$ cat src/rtl/shift_sequencer.sv
// rtl/shift_sequencer.sv - multi-cycle sequencer driving an 8-bit barrel shifter in passes of up to 7 bits
module shift_sequencer (
  input  logic       clk,
  input  logic       rst,
  input  logic       in_valid,
  output logic       in_ready,
  input  logic [7:0] in_data,
  input  logic [4:0] in_shamt,
  input  logic       in_dir,
  output logic       out_valid,
  input  logic       out_ready,
  output logic [7:0] out_data,
  output logic [7:0] bs_in,
  output logic [2:0] bs_shamt,
  output logic       bs_dir,
  input  logic [7:0] bs_out
);

  localparam logic [4:0] CHUNK_MAX = 5'd7;

  typedef enum logic [1:0] {IDLE, SHIFT, DONE} state_t;

  state_t     state, state_n;
  logic [7:0] acc;
  logic [4:0] rem;
  logic       dir_q;
  logic [4:0] chunk;
  logic [4:0] rem_next;
  logic       accept;

  assign chunk    = (rem > CHUNK_MAX) ? CHUNK_MAX : rem;
  assign rem_next = rem - chunk;
  assign accept   = in_valid && in_ready;

  always_ff @(posedge clk) begin
    if (rst) begin
      state <= IDLE;
      acc   <= 8'h00;
      rem   <= 5'd0;
      dir_q <= 1'b0;
    end else begin
      state <= state_n;
      case (state)
        IDLE: if (accept) begin
          acc   <= in_data;
          rem   <= in_shamt;
          dir_q <= in_dir;
        end
        SHIFT: begin
          acc <= bs_out;
          rem <= rem_next;
        end
        default: ;
      endcase
    end
  end

  // Every pass runs even once acc has cleared, keeping latency a pure function of shamt.
  always_comb begin
    state_n   = state;
    in_ready  = 1'b0;
    out_valid = 1'b0;
    out_data  = 8'h00;
    bs_shamt  = 3'd0;
    case (state)
      IDLE: begin
        in_ready = !rst;
        if (accept) state_n = (in_shamt != 5'd0) ? SHIFT : DONE;
      end
      SHIFT: begin
        bs_shamt = chunk[2:0];
        if (rem_next == 5'd0) state_n = DONE;
      end
      DONE: begin
        out_valid = 1'b1;
        out_data  = acc;
        if (out_ready) state_n = IDLE;
      end
      default: state_n = IDLE;
    endcase
  end

  assign bs_in  = acc;
  assign bs_dir = dir_q;

endmodule

$ cat config.mk
export PLATFORM = ihp-sg13g2
export DESIGN_NAME = shift_sequencer
export DESIGN_NICKNAME = d
export VERILOG_FILES = /design/src/rtl/shift_sequencer.sv
export SDC_FILE = /design/constraint.sdc
export NUM_CORES = 1
export LEC_CHECK = 0
export ABC_AREA = 0
export BUFFER_PORTS_ARGS = -buffer_cell sg13g2_buf_2
export CORE_MARGIN = 24
export CORE_UTILIZATION = 40
export CTS_CLUSTER_SIZE = 7
export DETAILED_ROUTE_END_ITERATION = 8
export PLACE_DENSITY = 0.8
export SLEW_MARGIN = 40
export SYNTH_ARGS = -nofsm -noshare
export SYNTH_HDL_FRONTEND = slang
export SYNTH_SLANG_ARGS = --single-unit
$ cat constraint.sdc
create_clock -name clk -period 0.9 [get_ports clk]
set_input_delay 0.18 -clock clk [delete_from_list [all_inputs] [get_ports clk]]
set_output_delay 0.18 -clock clk [all_outputs]
set_load 0.02 [all_outputs]
==> run_results.csv, run 1 <==
group,metric,value,unit
timing,setup_viol,25,
setup_path,r2r_slack,-130,ps
timing,final_hold_viol_count,0,
yosys,yosysWarnings,1,
die,die-area,14000,µm²
timing,post-route-min-period,1030,ps
global_route,grt_pass1_wl,8380,µm
place,placed_area,2520,µm²
routing,drt-initial-drc-count,108,
timing,fmax,970,MHz
timing,rsz0062_at_grt,"true",
place,numPortBuffers,47,
routing,via_count,1230,
routing,dr_wl_metal3,2120,µm
finish,antenna_cells,0,
yosys,ys.flop_type,"dfrbpq_1",
worst_hold_path,holdPathStages,3,
worst_hold_path,min_delay_worst_endpoint,"bs_dir",
finish,layout-drive-gt1-share,44.9,%
yosys,netlist_area,1980,µm²
global_route,grt_max_degree,9,
yosys,yosysSeqAreaShare,39.7,%
place,gp_congestion,0.517,
timing,worst_slew_pin_slew,176,ps
place,dpl.hpwl,4150,µm
die,initial_core_util,43.9,%
setup_path,arrival,1080,ps
timing,final_max_slew_viol_count,0,
die,chipHeight,118,µm
place,place_inst,198,
timing,hold-worst-slack,169,ps
setup_path,path_buf_inv,4,
die,core_area,4500,µm²
global_route,grt_pass1_vias,1204,
clock_tree,cts_sinks,16,
place,place_ws,-14.3,ps
status,outcome,"complete, but fails checks",
yosys,yosys.area.top_type_share,39.7,%
setup_path,crit_path_end_kind,"flip-flop",
status,violations,"negative setup slack",
pwr,leakage,0.123,µW
yosys,synth.avg_cell_area,15.7,µm²
routing,wl_per_cell,26.9,µm
setup_path,rr_startpoint,"state[0]",
clock_tree,cts_tree,"built",
global_route,grt_use_total,5.52,%
setup_path,critical_path_peak_fanout,8,
timing,fin_crit_sh,115,%
routing,drtPass1Iterations,4,
clock_tree,clk_latency,180,ps
global_route,antenna_found_initial,0,
setup_path,reg2reg_to,"bs_in[4]",
setup_path,start_kind,"flip-flop",
setup_path,criticalPathCategory,"reg -> reg",
die,rows,17,
clock_tree,cts-root-buf,"buf_4",
setup_path,path_common_cell,"buf_8",
timing,fin_ws,-131,ps
yosys,synth_area_leaders,"dfrbpq_1, nor2_1, mux2_2",
setup_path,crit_required,950,ps
yosys,ys_types,28,
setup_path,crit_path_cell_trace,"buf_8 > nand2b_2 > buf_4 > buf_8 > buf_16 > mux2_2 > nor2_1 > nor3_1",
pwr,p_per_area,719,nW/µm²
pwr,ir_drop,3.07,mV
finish,ff_latch_area,787,µm²
routing,routedLengthmetal2,3290,µm
clock_tree,cts_buffer_depth,2,
die,taps,0,
worst_hold_path,hold_start,"in_dir",
routing,dr_wl_metal4,349,µm
routing,via_per_inst,5.75,
finish,final_cell_count_no_fill,214,
routing,ant_nets,0,
setup_path,crit_slowest_cell,"dfrbpq_2",
global_route,overflow,0,
timing,finClkSkew,2.55,ps
yosys,netlist_instances,126,
yosys,ys_ff_latch,16,
die,die_x,118,µm
worst_hold_path,hp-class,"in -> reg",
setup_path,max_stage_delay,210,ps
finish,layout_common_cells,"buf_2, tiehi, nor2_1, buf_1, dfrbpq_1",
finish,syn2layout_area_growth,49.3,%
finish,fill_cells,219,
yosys,yosysTopAreaCell,"dfrbpq_1",
setup_path,reg2reg_depth,8,
job,maxCapViolCount,0,
finish,fin_area,2950,µm²
die,ios,48,
timing,drv_fanout,0,
clock_tree,cts_buffers,5,
finish,multi_input_area,1080,µm²
clock_tree,path_clk_slew,40,ps
setup_path,crit_family,"buffers and inverters",
routing,routed_wirelength,5760,µm
routing,drc,0,
finish,fin_nets,242,
timing,max_slew_margin,93.0,%
finish,final_common_cell,"buf_2",
clock_tree,htreeDepth,2,
where the power goes:
part	internal [µW]	switching [µW]	total, µW
Combinational	327	318	645
Sequential	1070	40.6	1110
Clock	203	163	367
repair_timing:
item / in CTS / in global routing
endpoints found under the hold margin: 0 / 0
hold buffers: 0 / 0
setup buffers: 10 / 1
endpoints found under the setup margin: 15 / 25
pin swaps: 5 / 4
resized for setup: 25 / 7
Yosys cell counts, types with 4 or more instances:
| master | number |
|---|---|
| nor2b_1 | 6 |
| a21oi_1 | 7 |
| nor2_2 | 5 |
| dfrbpq_1 | 16 |
| and2_1 | 11 |
| mux2_2 | 5 |
| inv_1 | 4 |
| nor3_1 | 8 |
| nand2_1 | 6 |
| nor3_2 | 4 |
| nor2_1 | 18 |
| o21ai_1 | 8 |
worst register-to-register path, stage delays in order (launching register included):
cell and delay [ps]:
dfrbpq_2 210, buf_8 80, nand2b_2 80, buf_4 100, buf_8 70, buf_16 70
mux2_2 140, nor2_1 40, nor3_1 90
sequential cells by signal (all words and copies together) (netlist names):
signal,count
bs_in,8
rem,5
state,2
bs_dir,1
stage by stage:
step                      setup TNS [ps]  utilization [%]  total power (µW)
after global routing               -3550             65.5              2220
final                              -2340             65.5              2120
after CTS                          -1350             63.6              2070
after floorplan                        0                -              1450
after detailed placement           -23.7             55.9              1600
after global placement                 0             55.9              1590
how the worst max path moves through the flow:
stage | from | endpoint | slack (ps) | depth (start not counted)
after floorplan | state[1] | bs_in[1] | 40 | 7
after global placement | rst | bs_in[0] | 20 | 6
after detailed placement | rst | bs_in[6] | -10 | 6
after CTS | state[0] | out_data[4] | -120 | 5
after global routing | state[0] | bs_in[4] | -180 | 8
final | state[0] | bs_in[4] | -130 | 8
logic make-up (layout without fill, tap and decap cells):
kind of cell | after synthesis | after routing | synth area share [%]
AO/OA/AOI/OAI | 22 | 22 | 11.4
AND/OR/NAND/NOR | 68 | 68 | 32.2
buffers and inverters | 11 | 84 | 8.54
multiplexers | 8 | 8 | 7.81
flip-flops | 16 | 16 | 39.7
other | 1 | 16 | 0.367
layer usage:
metal | track usage [%] | up-vias | share of wire [%]
Metal3 | 7.30 | 58 | 37
Metal1 | - | 601 | -
Metal4 | 0 | 0 | 6.1
Metal5 | 0 | - | 0
Metal2 | 15.8 | 571 | 57
cell type report:
| type | count | area share, % |
|---|---|---|
| tie cells | 16 | 3.94 |
| flip-flops and latches | 16 | 26.7 |
| multi-input cells | 98 | 36.5 |
| inverters | 4 | 0.738 |
| clock buffers | 5 | 2.46 |
| repair buffers | 75 | 29.7 |
No activity file was read; power rests on OpenSTA's default activity.
==> run 2, diff against run 1 <==
Settings changed: SETUP_SLACK_MARGIN from default to 0.05.
==> run 2 against run 1 <==
  * The run still ends with negative setup slack unresolved
  * Total power grew 1.7%
  * Final area grew 4.1%
  * Largest cell class unchanged
  * Largest power group unchanged
  * Utilization grew 2.7 points
==> run_results.csv, run 2 (synthesis results as in run 1) <==
group,metric,value,unit
status,outcome,"complete, but fails checks",
status,violations,"negative setup slack",
die,chipHeight,118,µm
pwr,p_per_area,702,nW/µm²
worst_hold_path,hp-class,"in -> reg",
setup_path,criticalPathCategory,"reg -> reg",
pwr,power_frac_seq,51.7,%
routing,dr_wl_metal4,123,µm
pwr,clockPowerShare,17.1,%
clock_tree,cts-root-buf,"buf_4",
global_route,grt_pass1_vias,1169,
routing,ant_nets,0,
clock_tree,holdBufCountCts,0,
routing,routedLengthmetal2,3490,µm
pwr,leakage,0.119,µW
routing,wl_per_cell,25.1,µm
finish,fill_cells,208,
place,gp_congestion,0.508,
finish,final_common_cell,"buf_2",
finish,largest_reg_flops,8,
finish,syn2layout_area_growth,55.5,%
finish,multi_input_area,1090,µm²
setup_path,arrival,1040,ps
clock_tree,clk_latency,180,ps
routing,dr_wl_metal3,1850,µm
timing,worst_slew_pin_slew,160,ps
die,ios,48,
setup_path,critical_path_peak_fanout,8,
timing,drv_fanout,0,
clock_tree,cts_tree,"built",
finish,layout_common_cells,"buf_2, buf_1, tiehi",
timing,final_hold_viol_count,0,
global_route,antenna_found_initial,0,
die,die-area,14000,µm²
global_route,grt_max_degree,9,
timing,fin_crit_sh,110,%
clock_tree,cts_sinks,16,
timing,rsz0062_at_grt,"true",
pwr,p_int,1630,µW
timing,hold-worst-slack,177,ps
place,place_ws,-13.3,ps
routing,drc,0,
finish,layout-drive-gt1-share,47.7,%
setup_path,start_kind,"flip-flop",
die,initial_core_util,43.9,%
clock_tree,cts_buffer_depth,2,
clock_tree,cts_buffers,5,
pwr,p_sw,530,µW
worst_hold_path,holdPathStages,3,
pwr,swShare,24.6,%
place,numPortBuffers,47,
timing,fin_ws,-87.2,ps
timing,fmax,1010,MHz
routing,via_count,1177,
timing,finClkSkew,7.39,ps
routing,drtPass1Iterations,4,
clock_tree,path_clk_slew,30,ps
timing,post-route-min-period,987,ps
global_route,overflow,0,
place,dpl.hpwl,4240,µm
finish,antenna_cells,0,
finish,fin_nets,246,
global_route,grt_pass1_wl,8070,µm
routing,drt-initial-drc-count,53,
pwr,ir_drop,6.36,mV
setup_path,crit_required,950,ps
timing,max_slew_margin,93.6,%
clock_tree,htreeDepth,2,
global_route,grt_use_total,5.28,%
timing,final_max_slew_viol_count,0,
die,taps,0,
timing,setup_viol,22,
die,core_area,4500,µm²
die,die_x,118,µm
pwr,pwr-share-comb,31.1,%
setup_path,crit_path_end_kind,"flip-flop",
finish,ff_latch_area,791,µm²
routing,routed_wirelength,5470,µm
routing,via_per_inst,5.40,
job,maxCapViolCount,0,
die,rows,17,
setup_path,reg2reg_depth,7,
run 2: worst paths after layout:
check        slack, ps     start  endpoint
max                -90  state[1]  bs_in[7]
min                180    in_dir    bs_dir
max reg2reg        -90  state[1]  bs_in[7]
min reg2reg        300    bs_dir    bs_dir
run 2: layer usage:
layer / track usage [%] / part of all wire (%)
Metal2: 16.1 / 64
Metal3: 6.22 / 34
Metal4: 0 / 2.3
Metal5: 0 / 0
run 2: repair_timing:
action | in CTS | in global routing
setup buffers | 8 | 9
pin swaps | 8 | 8
endpoints found under the setup margin | 28 | 29
gates resized for setup | 30 | 18
run 2: critical path, cell delays in order, from the launching register on:
cell and delay (ps):
dfrbpq_2 200, nand2b_2 150, buf_2 110, buf_8 80, buf_16 70, mux2_2 140, nor2_2 30, nor3_2 70
run 2: through the flow:
stage / power (µW) / TNS, ps / util (%) / area (µm²) / std cells
final: 2160 / -1380 / 68.2 / 3070 / 218
after global routing: 2250 / -2680 / 68.2 / 3070 / 218
after CTS: 2080 / -1240 / 63.9 / 2880 / 210
after detailed placement: 1620 / -17.4 / 56.1 / 2530 / 197
after global placement: 1590 / 0 / 56.1 / 2530 / 197
after floorplan: 1450 / 0 / - / 2080 / 141
run 2: area by class of cell:
cell class	count	share of cell area, %
multi-input cells	98	35.4
repair buffers	79	31.9
flip-flops and latches	16	25.8
tie cells	16	3.78
clock buffers	5	2.36
inverters	4	0.768
run 2: power groups by stage:
stage | clock [µW] | sequential (µW) | combinational, µW
after floorplan | 0 | 1130 | 320
after global placement | 0 | 1120 | 474
after detailed placement | 0 | 1120 | 494
after CTS | 371 | 1110 | 598
after global routing | 407 | 1120 | 719
final | 370 | 1120 | 671
==> run 3, diff against run 2 <==
Settings changed: RECOVER_POWER from default to 100.
==> run 3 against run 2 <==
  * The flow still finishes with violations (negative setup slack)
  * Register-to-register slack about the same
  * Maximum frequency about the same
  * Count of clock-buffer cells in the layout unchanged
  * Wire length hardly changed
  * Clock skew about the same
  * Total power shrank 0.85%
  * Final area is 1.0% lower
  * First-iteration DRC count up 3.8%
  * Sequential power about the same
  * Clock power barely moved
  * Critical endpoint unchanged
  * Largest power group unchanged
==> run_results.csv, run 3 (synthesis results as in run 1) <==
group,metric,value,unit
place,place_ws,-13.3,ps
place,gp_congestion,0.508,
routing,drt-initial-drc-count,55,
global_route,grt_use_total,5.28,%
global_route,antenna_found_initial,0,
routing,drc,0,
global_route,grt_pass1_vias,1169,
die,core_area,4500,µm²
setup_path,critical_path_peak_fanout,8,
finish,fin_nets,246,
die,taps,0,
finish,layout-drive-gt1-share,43.6,%
timing,fin_ws,-88.0,ps
finish,largest_reg_flops,8,
clock_tree,htreeDepth,2,
clock_tree,clk_latency,180,ps
routing,wl_per_cell,25.1,µm
clock_tree,cts_buffers,5,
place,placed_area,2530,µm²
worst_hold_path,hp-class,"in -> reg",
setup_path,crit_path_end_kind,"flip-flop",
pwr,leakage,0.119,µW
place,numPortBuffers,47,
status,outcome,"complete, but fails checks",
routing,ant_nets,0,
pwr,p_per_area,703,nW/µm²
timing,setup_viol,22,
finish,antenna_cells,0,
finish,fin_area,3040,µm²
finish,layout_common_cells,"buf_2, buf_1, tiehi",
die,initial_core_util,43.9,%
global_route,overflow,0,
die,die_x,118,µm
clock_tree,cts_sinks,16,
timing,drv_fanout,0,
timing,worst_slew_pin_slew,160,ps
global_route,grt_pass1_wl,8070,µm
clock_tree,cts_buffer_depth,2,
job,maxCapViolCount,0,
timing,fmax,1010,MHz
setup_path,crit_required,950,ps
die,chipHeight,118,µm
timing,final_max_slew_viol_count,0,
clock_tree,cts-root-buf,"buf_4",
clock_tree,cts_tree,"built",
finish,post-route-util,67.5,%
clock_tree,path_clk_slew,30,ps
routing,routed_wirelength,5460,µm
timing,rsz0062_at_grt,"true",
timing,final_hold_viol_count,0,
pwr,ir_drop,6.38,mV
routing,drtPass1Iterations,4,
routing,dr_wl_metal4,148,µm
timing,max_slew_margin,93.6,%
die,ios,48,
status,violations,"negative setup slack",
routing,dr_wl_metal3,1860,µm
die,die-area,14000,µm²
routing,via_per_inst,5.47,
place,dpl.hpwl,4240,µm
timing,finClkSkew,7.74,ps
die,rows,17,
global_route,grt_max_degree,9,
setup_path,start_kind,"flip-flop",
timing,fin_crit_sh,110,%
setup_path,criticalPathCategory,"reg -> reg",
routing,via_count,1192,
finish,final_cell_count_no_fill,218,
timing,post-route-min-period,988,ps
finish,syn2layout_area_growth,53.9,%
setup_path,arrival,1040,ps
routing,routedLengthmetal2,3460,µm
finish,final_common_cell,"buf_2",
place,place_inst,197,
clock_tree,holdBufCountCts,0,
-- run 3: cell types whose count changed in the layout (fill, tap and decap cells not counted) --
| cell | change |
|---|---|
| buf_1 | +9 |
| buf_2 | -8 |
| buf_8 | -1 |
-- run 3: layout make-up --
cell class	count	area, µm²
clock buffer	5	72.6
fill	216	1460
inverter	4	23.6
multi-input combinational	98	1090
sequential	16	791
timing repair buffer	79	949
tie	16	116
-- run 3: power by group --
group          internal [µW]  switching (µW)  total (µW)
combinational            337             316         653
sequential              1070            45.1        1120
clock                    203             166         369
-- run 3: worst max-delay path: stages (launching register included) --
cell	delay, ps
dfrbpq_2	200
nand2b_2	150
buf_2	110
buf_8	80
buf_16	70
mux2_2	140
nor2_2	30
nor3_2	70
-- run 3: metal layers --
metal | GRT usage (%) | part of all wire [%] | up-vias
Metal5 | 0 | 0 | -
Metal4 | 0 | 2.7 | 0
Metal3 | 6.22 | 34 | 30
Metal2 | 16.1 | 63 | 554
Metal1 | - | - | 608
-- run 3: what timing repair did --
item	CTS	global route
setup endpoints to repair	28	29
pin swaps	8	8
setup buffers	8	9
resized for setup	30	18
-- run 3: path summary, 6_finish.rpt --
path	startpoint	end	slack (ps)	cells after the start
worst min-delay path	in_dir	bs_dir	180	3
worst max-delay path	state[1]	bs_in[7]	-90	7
worst min register to register	bs_dir	bs_dir	300	2
worst max register to register	state[1]	bs_in[7]	-90	7
-- run 3: per-stage QoR --
step                      total power (µW)  TNS [ps]  hold WS, ps
after floorplan                       1450         0          238
after global placement                1590         0          288
after detailed placement              1620     -17.4          289
after CTS                             2080     -1240          169
after global routing                  2230     -2730          183
final                                 2140     -1400          177
